[src/rtl/cam_pkg.sv]
// Shared types for the CAM requester: op codes, request/response records, FSM states.
package cam_pkg;

  localparam int CAM_DATA_W = 32;
  localparam int CAM_IDX_W  = 5;

  typedef enum logic [1:0] {
    OP_READ   = 2'd0,
    OP_WRITE  = 2'd1,
    OP_SEARCH = 2'd2,
    OP_RSVD   = 2'd3
  } cam_op_e;

  typedef struct packed {
    cam_op_e                 op;
    logic [CAM_IDX_W-1:0]    index;
    logic [CAM_DATA_W-1:0]   data;
  } cam_req_t;

  typedef struct packed {
    cam_op_e                 op;
    logic                    hit;
    logic [CAM_DATA_W-1:0]   data;
    logic [CAM_IDX_W-1:0]    index;
  } cam_rsp_t;

  typedef enum logic [1:0] {
    ST_IDLE  = 2'd0,
    ST_ISSUE = 2'd1,
    ST_WAIT  = 2'd2,
    ST_RESP  = 2'd3
  } cam_req_state_e;

endpackage

[src/rtl/cam_req_stats.sv]
// Saturating hit/miss counters for completed READ/SEARCH responses; clear beats increment.
module cam_req_stats (
  input  logic        clk_i,
  input  logic        rst_i,
  input  logic        clr_i,
  input  logic        hit_inc_i,
  input  logic        miss_inc_i,
  output logic [15:0] hit_o,
  output logic [15:0] miss_o
);

  logic [15:0] r_hit;
  logic [15:0] r_miss;

  always_ff @(posedge clk_i or negedge rst_i) begin
    if (!rst_i) begin
      r_hit  <= 16'd0;
      r_miss <= 16'd0;
    end else if (clr_i) begin
      r_hit  <= 16'd0;
      r_miss <= 16'd0;
    end else begin
      if (hit_inc_i && (r_hit != 16'hFFFF))
        r_hit <= r_hit + 16'd1;
      if (miss_inc_i && (r_miss != 16'hFFFF))
        r_miss <= r_miss + 16'd1;
    end
  end

  assign hit_o  = r_hit;
  assign miss_o = r_miss;

endmodule

[src/rtl/cam_requester.sv]
// One-command-at-a-time CAM initiator: issue, wait for result or timeout, respond.
// Optional hit/miss statistics enabled by CAM_REQ_STATS_EN.
module cam_requester
  import cam_pkg::*;
#(
  parameter int DATA_W  = 32,
  parameter int IDX_W   = 5,
  parameter int TIMEOUT = 4
) (
  input  logic              clk_i,
  input  logic              rst_i,
  input  logic              req_valid_i,
  output logic              req_ready_o,
  input  logic [1:0]        req_op_i,
  input  logic [IDX_W-1:0]  req_index_i,
  input  logic [DATA_W-1:0] req_data_i,
  output logic              rsp_valid_o,
  input  logic              rsp_ready_i,
  output logic [1:0]        rsp_op_o,
  output logic              rsp_hit_o,
  output logic [DATA_W-1:0] rsp_data_o,
  output logic [IDX_W-1:0]  rsp_index_o,
  output logic              read_enable_o,
  output logic [IDX_W-1:0]  read_index_o,
  output logic              write_enable_o,
  output logic [IDX_W-1:0]  write_index_o,
  output logic [DATA_W-1:0] write_data_o,
  output logic              search_enable_o,
  output logic [DATA_W-1:0] search_data_o,
  input  logic              read_valid_i,
  input  logic [DATA_W-1:0] read_value_i,
  input  logic              search_valid_i,
  input  logic [IDX_W-1:0]  search_index_i
`ifdef CAM_REQ_STATS_EN
  ,
  output logic [15:0]       stat_hit_o,
  output logic [15:0]       stat_miss_o,
  input  logic              stat_clr_i
`endif
);

  localparam logic [3:0] TO_LAST = 4'(TIMEOUT - 1);

  cam_req_state_e    r_state;
  cam_op_e           r_op;
  logic [3:0]        r_cnt;
  logic              r_req_ready;
  logic              r_rd_en;
  logic [IDX_W-1:0]  r_rd_idx;
  logic              r_wr_en;
  logic [IDX_W-1:0]  r_wr_idx;
  logic [DATA_W-1:0] r_wr_dat;
  logic              r_sr_en;
  logic [DATA_W-1:0] r_sr_dat;
  logic              r_rsp_valid;
  cam_op_e           r_rsp_op;
  logic              r_rsp_hit;
  logic [DATA_W-1:0] r_rsp_data;
  logic [IDX_W-1:0]  r_rsp_index;

  cam_op_e w_op;
  assign w_op = cam_op_e'(req_op_i);

  always_ff @(posedge clk_i or negedge rst_i) begin
    if (!rst_i) begin
      r_state     <= ST_IDLE;
      r_op        <= OP_READ;
      r_cnt       <= 4'd0;
      r_req_ready <= 1'b0;
      r_rd_en     <= 1'b0;
      r_rd_idx    <= '0;
      r_wr_en     <= 1'b0;
      r_wr_idx    <= '0;
      r_wr_dat    <= '0;
      r_sr_en     <= 1'b0;
      r_sr_dat    <= '0;
      r_rsp_valid <= 1'b0;
      r_rsp_op    <= OP_READ;
      r_rsp_hit   <= 1'b0;
      r_rsp_data  <= '0;
      r_rsp_index <= '0;
    end else begin
      // Enables are single-cycle pulses; only the accept branch raises one.
      r_rd_en <= 1'b0;
      r_wr_en <= 1'b0;
      r_sr_en <= 1'b0;
      case (r_state)
        ST_IDLE: begin
          r_req_ready <= 1'b1;
          if (req_valid_i && r_req_ready) begin
            r_req_ready <= 1'b0;
            r_op        <= w_op;
            case (w_op)
              OP_READ: begin
                r_rd_en  <= 1'b1;
                r_rd_idx <= req_index_i;
                r_state  <= ST_ISSUE;
              end
              OP_WRITE: begin
                r_wr_en  <= 1'b1;
                r_wr_idx <= req_index_i;
                r_wr_dat <= req_data_i;
                r_state  <= ST_ISSUE;
              end
              OP_SEARCH: begin
                r_sr_en  <= 1'b1;
                r_sr_dat <= req_data_i;
                r_state  <= ST_ISSUE;
              end
              default: begin
                r_state     <= ST_RESP;
                r_rsp_valid <= 1'b1;
                r_rsp_op    <= w_op;
                r_rsp_hit   <= 1'b0;
                r_rsp_data  <= '0;
                r_rsp_index <= '0;
              end
            endcase
          end
        end
        ST_ISSUE: begin
          r_cnt <= 4'd0;
          if (r_op == OP_WRITE) begin
            r_state     <= ST_RESP;
            r_rsp_valid <= 1'b1;
            r_rsp_op    <= r_op;
            r_rsp_hit   <= 1'b1;
            r_rsp_data  <= '0;
            r_rsp_index <= '0;
          end else begin
            r_state <= ST_WAIT;
          end
        end
        ST_WAIT: begin
          if ((r_op == OP_READ) && read_valid_i) begin
            r_state     <= ST_RESP;
            r_rsp_valid <= 1'b1;
            r_rsp_op    <= r_op;
            r_rsp_hit   <= 1'b1;
            r_rsp_data  <= read_value_i;
            r_rsp_index <= '0;
          end else if ((r_op == OP_SEARCH) && search_valid_i) begin
            r_state     <= ST_RESP;
            r_rsp_valid <= 1'b1;
            r_rsp_op    <= r_op;
            r_rsp_hit   <= 1'b1;
            r_rsp_data  <= '0;
            r_rsp_index <= search_index_i;
          end else if (r_cnt == TO_LAST) begin
            r_state     <= ST_RESP;
            r_rsp_valid <= 1'b1;
            r_rsp_op    <= r_op;
            r_rsp_hit   <= 1'b0;
            r_rsp_data  <= '0;
            r_rsp_index <= '0;
          end else begin
            r_cnt <= r_cnt + 4'd1;
          end
        end
        ST_RESP: begin
          if (rsp_ready_i) begin
            r_state     <= ST_IDLE;
            r_req_ready <= 1'b1;
            r_rsp_valid <= 1'b0;
            r_rsp_op    <= OP_READ;
            r_rsp_hit   <= 1'b0;
            r_rsp_data  <= '0;
            r_rsp_index <= '0;
          end
        end
        default: r_state <= ST_IDLE;
      endcase
    end
  end

  assign req_ready_o     = r_req_ready;
  assign rsp_valid_o     = r_rsp_valid;
  assign rsp_op_o        = r_rsp_op;
  assign rsp_hit_o       = r_rsp_hit;
  assign rsp_data_o      = r_rsp_data;
  assign rsp_index_o     = r_rsp_index;
  assign read_enable_o   = r_rd_en;
  assign read_index_o    = r_rd_idx;
  assign write_enable_o  = r_wr_en;
  assign write_index_o   = r_wr_idx;
  assign write_data_o    = r_wr_dat;
  assign search_enable_o = r_sr_en;
  assign search_data_o   = r_sr_dat;

`ifdef CAM_REQ_STATS_EN
  logic w_lookup_fire;
  assign w_lookup_fire = r_rsp_valid && rsp_ready_i &&
                         ((r_rsp_op == OP_READ) || (r_rsp_op == OP_SEARCH));

  cam_req_stats u_stats (
    .clk_i      (clk_i),
    .rst_i      (rst_i),
    .clr_i      (stat_clr_i),
    .hit_inc_i  (w_lookup_fire && r_rsp_hit),
    .miss_inc_i (w_lookup_fire && !r_rsp_hit),
    .hit_o      (stat_hit_o),
    .miss_o     (stat_miss_o)
  );
`endif

endmodule

[config.mk]
export PLATFORM = ihp-sg13g2
export DESIGN_NAME = cam_requester
export DESIGN_NICKNAME = d
export VERILOG_FILES = /design/src/rtl/cam_pkg.sv /design/src/rtl/cam_req_stats.sv /design/src/rtl/cam_requester.sv
export SDC_FILE = /design/constraint.sdc
export NUM_CORES = 1
export LEC_CHECK = 0
export BUFFER_PORTS_ARGS = -buffer_cell sg13g2_buf_2
export CORE_MARGIN = 30
export CORE_UTILIZATION = 50
export DETAILED_ROUTE_END_ITERATION = 12
export GPL_TIMING_DRIVEN = 0
export PLACE_DENSITY = 0.9
export REMOVE_ABC_BUFFERS = 1
export SLEW_MARGIN = 20
export SYNTH_ARGS = -nofsm -noshare
export SYNTH_HDL_FRONTEND = slang
export SYNTH_SLANG_ARGS = --single-unit
[constraint.sdc]
create_clock -name clk_i -period 3.3 [get_ports clk_i]
set_clock_uncertainty 0.1 [all_clocks]
set_input_delay 0.33 -clock clk_i [delete_from_list [all_inputs] [get_ports clk_i]]
set_output_delay 0.33 -clock clk_i [all_outputs]
set_load 0.02 [all_outputs]
==> metrics, run 1 <==
GR Metal2 Demand/Resource=24.3%; number of iterations in the first detailed-routing pass=4; top cells by area in the synthesized netlist=sg13g2_dfrbpq_1 67%, sg13g2_mux2_1 15%, sg13g2_o21ai_1 4.6%; Critical Path Most Common Cell=sg13g2_buf_1; cells along the critical path=buf_1, nor2_1, nand2_2, nor3_1, buf_1, buf_1, mux2_1; ys flop type=sg13g2_dfrbpq_1; initial drt markers=368; Hold Path Class=in2reg; GRT Overall Usage=9.56%; via-per-instance ratio=6.19; number of buffer cells added on primary ports=200; sequential element share of the synthesized area=66.6%; most instantiated library cell after synthesis=sg13g2_dfrbpq_1; n_diodes=0; Max-cap violations=0; Metal3 Resource Use GR=14.7%; number of sinks on the clock net=127; Max rail drop VDD=0.00421 V; Area after DPL=11300 sq um; wire per inst=37.8 microns; Final Critical Period=2.19 ns; FP Rows=36; master of the slowest instance on the critical path=sg13g2_nor3_1; clock buffer depth=3; H-tree levels=5; Metal4 Track Usage GR=0.227%; quantity of gates resized following cts=0; arrival time at the worst endpoint=2.40 ns; first-pass GRT wire length=40000 microns; number of max-fanout violations in the final report=1; master cell of the clock root buffer=sg13g2_buf_4; outcome=finished with violations; DP Wirelength=19600 microns; global route total overflow=0; gate count after technology mapping=404; Max Fanout on Critical Path=8; final layout net count=842; Power, Total=6.49 mW; library cell with the largest summed area after synthesis=sg13g2_dfrbpq_1; count of final hold-check violations=0; required time reported for the critical path endpoint=3.51 ns; Filler Cells Inserted=685; area enclosed by the die boundary=38700 sq um; Core Footprint=18600 sq um; Setup TNS Final=0 ns; Final GP Congestion=0.607; power density over the cells=487 nW/um^2; critical path launch point type=flip-flop; worst-margin pin slew=0.378 ns; placed instance count=637; via count of the first global-routing pass=4669; crit-path leading delay family=simple AND/OR/NAND/NOR gates; num tapcells=0; clock transition at the registers of the reported paths=0.04 ns; final core utilization=71.9%; violated checks=max-fanout violations; f_max=456 MHz; fraction of post-synthesis cell area in the top cell type by area=66.6%; critical path class=reg2reg; Warnings, synthesis=1; sort of element at the end of the critical path=flip-flop; number of synthesized register bits=127; final WL=28700 microns; effective utilization at floorplan=50.3%; CTS tree=done; TritonCTS Buffers=49; die height=197 microns; remaining antenna violation count=0; Metal4 layer wire length in the routed design=1000 microns; initial antenna violation count=0; Metal3 wire length=12700 microns; final worst path period share=66.5%; Max Transition Viols Final=0; crit-path max cell delay=0.35 ns; P_leak=463 nW; number of standard cells in the final layout excluding fillers=759; relative max-transition margin=84.9%; Skew-Pair Late Insertion Delay=0.43 ns; vias after detailed routing=4701; fraction of layout cells with a size suffix above 1=33.5%; RSZ-0062 raised after global routing=false; Synth Cell Area=9340 sq um; list of most frequent post-synthesis cells=127 x sg13g2_dfrbpq_1, 79 x sg13g2_mux2_1, 47 x sg13g2_o21ai_1; layout overhead on the synthesized area=42.9%; boundary pin count=201; DRT Metal2 WL=15000 microns; Final setup viols=0; DRC=0; die width=197 microns; most utilized layer in the global route result=Metal2; post-synthesis area per instance=23.1 sq um; pin count of the biggest net entering global routing=17; count of buffering cells on the critical path with inverters included=3; count of cell types in the netlist=24; Post-Layout Inst Area=13300 sq um
-- layout by cell type, fill, tap and decap left out, types with 5 or more instances in the layout --
master,netlist,final
sg13g2_o21ai_1,47,47
sg13g2_buf_1,7,49
sg13g2_buf_8,5,16
sg13g2_mux2_1,79,79
sg13g2_dlygate4sd3_1,0,72
sg13g2_nor2_1,5,5
sg13g2_dfrbpq_1,127,127
sg13g2_buf_2,4,200
sg13g2_nand2b_1,5,5
sg13g2_inv_1,46,47
sg13g2_buf_4,0,33
sg13g2_a21oi_1,9,9
sg13g2_nand2_1,45,45
-- worst reg2reg max path: stages, from the launching register on --
cell,delay [ns]
sg13g2_dfrbpq_1,0.20
sg13g2_buf_1,0.15
sg13g2_nor2_1,0.24
sg13g2_nand2_2,0.19
sg13g2_nor3_1,0.35
sg13g2_buf_1,0.32
sg13g2_buf_1,0.30
sg13g2_mux2_1,0.23
-- flip-flops by register name, summed over array words and instances (netlist names) --
name	count
read_enable_o	1
r_state	2
rsp_valid_o	1
req_ready_o	1
write_index_o	5
search_data_o	32
rsp_index_o	5
rsp_op_o	2
search_enable_o	1
r_cnt	4
read_index_o	5
rsp_hit_o	1
r_op	2
write_data_o	32
rsp_data_o	32
write_enable_o	1
-- kinds of logic after synthesis --
kind of cell    share of synthesized area, %
mux                                     15.3
flops                                   66.6
buf+inv                                 4.88
compound gates                          6.31
simple gates                            6.84
-- area by class of cell --
class,count,area (sq um),share of cell area (%)
repair buffers,321,3350,25.1
clock inverters,1,5.44,0.0408
multi-input cells,215,2660,20.0
clock buffers,49,856,6.42
inverters,46,250,1.88
flip-flops and latches,127,6220,46.6
-- routing by layer --
metal	part of all wire, %	vias to the layer above
Metal1	-	2176
Metal2	52	2331
Metal3	44	192
Metal4	3.5	2
Metal5	0.0070	-
-- per-stage QoR --
| stage | hold slack [ns] | setup WS (ns) |
|---|---|---|
| 4_1_cts | 0.000857 | 1.12 |
| 5_1_grt | 0.00240 | 0.973 |
| 2_1_floorplan | 0.195 | 0.373 |
| 3_3_place_gp | 0.186 | -0.712 |
| 3_5_place_dp | 0.191 | 1.15 |
| 6_report | 0.0322 | 1.11 |
-- path summary, 6_finish.rpt --
path | from | to | slack (ns) | cells after the start
min in group asynchronous | rst_i | write_data_o[6] | 0.31 | 3
max in group asynchronous | rst_i | search_data_o[8] | 2.07 | 6
setup / recovery | r_state[1] | write_data_o[16] | 1.11 | 7
setup reg to reg | r_state[1] | write_data_o[16] | 1.11 | 7
hold reg to reg | rsp_data_o[20] | rsp_data_o[20] | 0.20 | 2
hold / removal | req_data_i[13] | search_data_o[13] | 0.03 | 2
-- where the power goes --
part	internal [mW]	switching, mW
Sequential	3.07	0.283
Combinational	0.823	1.14
Clock	0.720	0.454
Total	4.62	1.88
-- what timing repair did --
action	CTS	global route
hold buffers	65	7
setup buffers	0	0
hold endpoints to repair	82	12
Note: power is estimated with default switching activity, not from simulation.
==> inputs of run 2 (changes only) <==
clock period = 2.1 ns   (was 3.3 ns; I/O delays follow)
==> metrics, run 2 (synthesis gave the netlist of run 1 again) <==
GRT Overall Usage=9.85%; via-per-instance ratio=6.18; Worst Setup Slack, final=0.125 ns; uppermost routed layer=Metal5; DP Wirelength=19600 microns; Hold Path Class=in2reg; RSZ-0062 raised after global routing=false; initial drt markers=431; Final Critical Period=1.98 ns; f_max=506 MHz; Filler Cells Inserted=685; number of sinks on the clock net=127; fraction of layout cells with a size suffix above 1=33.3%; P_leak=455 nW; Max Fanout on Critical Path=8; count of final hold-check violations=0; effective utilization at floorplan=50.3%; required time reported for the critical path endpoint=2.30 ns; Hold Path Cell Cnt=5; placed instance count=637; boundary pin count=201; violated checks=max-fanout violations; Worst R2R Path Depth=7; final layout net count=851; Final setup viols=0; worst-margin pin slew=0.275 ns; number of buffer cells added on primary ports=200; Register Area=6220 sq um; sort of element at the end of the critical path=flip-flop; relative max-transition margin=89.0%; via count of the first global-routing pass=4780; multi-input logic area=2670 sq um; die width=197 microns; Post-Route Hold Slack=0.0235 ns; initial antenna violation count=0; commonest cells after routing, fill and taps aside=201 x sg13g2_buf_2, 127 x sg13g2_dfrbpq_1, 81 x sg13g2_dlygate4sd3_1, 79 x sg13g2_mux2_1, 48 x sg13g2_buf_1; H-tree levels=5; TritonCTS Buffers=49; outcome=finished with violations; n_diodes=0; final core utilization=72.8%; CTS tree=done; final WL=29100 microns; final worst path period share=94.1%; pin count of the biggest net entering global routing=17; FP Rows=36; Post-Layout Inst Area=13500 sq um; critical path launch point type=flip-flop; num tapcells=0; area enclosed by the die boundary=38700 sq um; clock buffer depth=3; Final GP Congestion=0.607; arrival time at the worst endpoint=2.18 ns; total setup buffers inserted after CTS=0; global route total overflow=0; leading cell type in the layout, fill and taps excluded=sg13g2_buf_2; first-pass GRT wire length=41500 microns; critical path class=reg2reg; Area after DPL=11300 sq um; Skew-Pair Late Insertion Delay=0.43 ns; power density over the cells=761 nW/um^2; master cell of the clock root buffer=sg13g2_buf_4; Max rail drop VDD=0.00847 V; number of max-fanout violations in the final report=1; Core Footprint=18600 sq um; clock transition at the registers of the reported paths=0.04 ns; number of standard cells in the final layout excluding fillers=768; Metal3 wire length=12700 microns; DRC=0; die height=197 microns; Max Transition Viols Final=0; Metal4 layer wire length in the routed design=1210 microns; wire per inst=37.9 microns; vias after detailed routing=4750; Power, Total=10.3 mW; remaining antenna violation count=0; Max-cap violations=0; layout overhead on the synthesized area=44.5%; Setup TNS Final=0 ns; DRT Metal2 WL=15100 microns; Setup WS pre-CTS=-0.0483 ns; number of iterations in the first detailed-routing pass=4
-- run 2: cell types whose count changed in the layout (fill, tap and decap cells not counted) --
cell	delta
sg13g2_buf_1	-1
sg13g2_dlygate4sd3_1	+9
sg13g2_buf_2	+1
sg13g2_nor3_2	+1
sg13g2_nor3_1	-1
-- run 2: area by class of cell --
cell class	instances	share of cell area (%)
repair buffers	330	25.9
inverters	46	1.86
clock inverters	1	0.0403
clock buffers	49	6.34
multi-input cells	215	19.8
flip-flops and latches	127	46.1
-- run 2: layer usage --
metal | track usage, % | vias up
Metal5 | 0 | -
Metal1 | - | 2190
Metal4 | 0.443 | 2
Metal3 | 15.3 | 182
Metal2 | 24.8 | 2376
-- run 2: critical path, stage by stage, from the launching register on --
cell and delay (ns):
sg13g2_dfrbpq_1 0.21, sg13g2_buf_1 0.16, sg13g2_nor2_1 0.24, sg13g2_nand2_2 0.20, sg13g2_nor3_2 0.22, sg13g2_buf_2 0.22, sg13g2_buf_1 0.28, sg13g2_mux2_1 0.23
-- run 2: power by group --
part,internal (mW),switching [mW]
registers,4.83,0.461
clock network,1.13,0.734
logic,1.30,1.81
total,7.27,3.01
-- run 2: final timing paths --
path,from,end,slack (ns)
max,r_state[1],write_data_o[31],0.12
min,search_valid_i,rsp_index_o[3],0.02
max reg2reg,r_state[1],write_data_o[31],0.12
min reg2reg,rsp_data_o[20],rsp_data_o[20],0.20
max in group asynchronous,rst_i,write_data_o[28],0.96
min in group asynchronous,rst_i,write_data_o[6],0.21
-- run 2: timing repair --
action | 4_1_cts | 5_1_grt
hold buffers | 81 | 0
resized for setup | 1 | 1
endpoints found under the setup margin | 8 | 8
hold endpoints to repair | 117 | 0
==> inputs of run 3 (changes only) <==
PLACE_DENSITY = 0.85   (was 0.9)
==> metrics, run 3 (synthesis gave the netlist of run 1 again) <==
outcome=finished with violations; violated checks=max-fanout violations; termination of the worst setup path=rsp_hit_o; via-per-instance ratio=6.17; number of max-fanout violations in the final report=1; portion of total power attributed to the clock network=18.2%; Final Critical Period=1.95 ns; crit-path leading delay family=buffers and inverters; worst reg2reg startpoint=r_state[0]; worst-margin pin slew=0.287 ns; final WL=29100 microns; first-pass GRT wire length=41500 microns; critical path class=reg2reg; Hold Path Class=in2reg; effective utilization at floorplan=50.3%; area enclosed by the die boundary=38700 sq um; sort of element at the end of the critical path=flip-flop; FP Rows=36; Max Transition Viols Final=0; power density over the cells=761 nW/um^2; num tapcells=0; worst reg2reg path endpoint=rsp_hit_o; Metal4 Track Usage GR=0.261%; Max rail drop VDD=0.00757 V; master cell of the clock root buffer=sg13g2_buf_4; wire per inst=37.9 microns; origin of the worst setup path=r_state[0]; cell internal power dissipation=7.28 mW; TritonCTS Buffers=49; leading cell type in the layout, fill and taps excluded=sg13g2_buf_2; GR Metal2 Demand/Resource=24.6%; depth of the critical timing path with buffers and inverters included=9; final worst path period share=92.6%; number of iterations in the first detailed-routing pass=4; number of sinks on the clock net=127; clock buffer depth=3; count of final hold-check violations=0; Switching Fraction=29.1%; Metal4 layer wire length in the routed design=1120 microns; R2R setup slack=0.15 ns; final layout net count=852; number of buffer cells added on primary ports=200; remaining antenna violation count=0; relative max-transition margin=88.6%; boundary pin count=201; Skew-Pair Late Insertion Delay=0.42 ns; die width=197 microns; Final setup viols=0; master of the slowest instance on the critical path=sg13g2_buf_1; count of buffering cells on the critical path with inverters included=5; Switching Power=2.99 mW; DP Wirelength=19700 microns; power share of the sequential group=51.5%; H-tree levels=5; Comb pwr share=30.3%; fraction of layout cells with a size suffix above 1=33.6%; CTS tree=done; n_diodes=0; Max Fanout on Critical Path=8; crit-path max cell delay=0.25 ns; via count of the first global-routing pass=4859; DRC=0; die height=197 microns; Final GP Congestion=0.596; DRT Metal2 WL=15000 microns; final core utilization=72.7%; Metal3 wire length=13000 microns; Power, Total=10.3 mW; pin count of the biggest net entering global routing=17; vias after detailed routing=4743; Metal3 Resource Use GR=15.5%; critical path launch point type=flip-flop; Critical Path Most Common Cell=sg13g2_buf_1; global route total overflow=0; commonest cells after routing, fill and taps aside=204 x sg13g2_buf_2, 127 x sg13g2_dfrbpq_1, 80 x sg13g2_dlygate4sd3_1, 79 x sg13g2_mux2_1; initial drt markers=263; Core Footprint=18600 sq um; f_max=514 MHz; initial antenna violation count=0; arrival time at the worst endpoint=2.15 ns; layout overhead on the synthesized area=44.5%; required time reported for the critical path endpoint=2.30 ns; most utilized layer in the global route result=Metal2; RSZ-0062 raised after global routing=false; cells along the critical path=buf_1, nand2b_1, a221oi_1, buf_2, nor4_2, buf_1, buf_1, buf_2, mux2_1; GRT Overall Usage=9.84%; Worst R2R Path Depth=9; clock transition at the registers of the reported paths=0.04 ns; P_leak=453 nW; Max-cap violations=0
[run 3: cell type report]
type | count | area (sq um)
Sequential cell | 127 | 6220
Fill cell | 694 | 5060
Timing Repair Buffer | 331 | 3500
Multi-Input combinational cell | 215 | 2660
Clock buffer | 49 | 856
Inverter | 46 | 250
Clock inverter | 1 | 5.44
[run 3: worst reg2reg max path, delay by kind of cell, from the launching register on]
| family | cells | stage delay, ns |
|---|---|---|
| flip-flops | 1 | 0.18 |
| AND/OR/NAND/NOR | 2 | 0.32 |
| AO/OA/AOI/OAI | 1 | 0.07 |
| buffers and inverters | 5 | 0.95 |
| multiplexers | 1 | 0.20 |
[run 3: routing by layer]
layer	vias to the layer above	share of wire [%]
Metal1	2194	-
Metal2	2356	52
Metal4	4	3.8
Metal5	-	0.086
Metal3	189	44
[run 3: worst min path at each step]
stage | endpoint | cells past startpoint | slack (ns) | from
after CTS | rsp_index_o[2] | 5 | 0.01 | search_valid_i
final | rsp_index_o[2] | 5 | 0.02 | search_valid_i
after global routing | rsp_index_o[2] | 5 | 0.02 | search_valid_i
after floorplan | r_cnt[0] | 2 | 0.20 | r_cnt[0]
after detailed placement | rsp_data_o[23] | 2 | 0.19 | rsp_data_o[23]
after global placement | rsp_data_o[18] | 2 | 0.19 | rsp_data_o[18]
[run 3: repair_timing]
| item | CTS | global route |
|---|---|---|
| setup buffers | 0 | 2 |
| endpoints found under the setup margin | 0 | 12 |
| gates resized for setup | 0 | 3 |
| hold buffers | 80 | 0 |
| hold endpoints to repair | 117 | 0 |
[run 3: metrics by stage]
| stage | hold WS, ns | area (sq um) | setup slack, ns | cells | TNS, ns |
|---|---|---|---|---|---|
| 3_5_place_dp | 0.191 | 11300 | 0.0295 | 637 | 0 |
| 3_3_place_gp | 0.187 | 10900 | -1.87 | 588 | -94.61 |
| 4_1_cts | 0.00983 | 13500 | 0.0257 | 767 | 0 |
| 6_report | 0.0217 | 13500 | 0.155 | 769 | 0 |
| 5_1_grt | 0.0176 | 13500 | 0.0388 | 769 | 0 |
| 2_1_floorplan | 0.195 | 9130 | -0.827 | 388 | -31.38 |
[run 3: power by group through the flow]
| stage | sequential, mW | combinational (mW) | clock (mW) |
|---|---|---|---|
| 2_1_floorplan | 5.79 | 0.959 | 0 |
| 3_3_place_gp | 5.24 | 2.79 | 0 |
| 3_5_place_dp | 5.26 | 2.95 | 0 |
| 4_1_cts | 5.25 | 3.06 | 1.84 |
| 5_1_grt | 5.36 | 3.33 | 1.99 |
| 6_report | 5.29 | 3.11 | 1.87 |
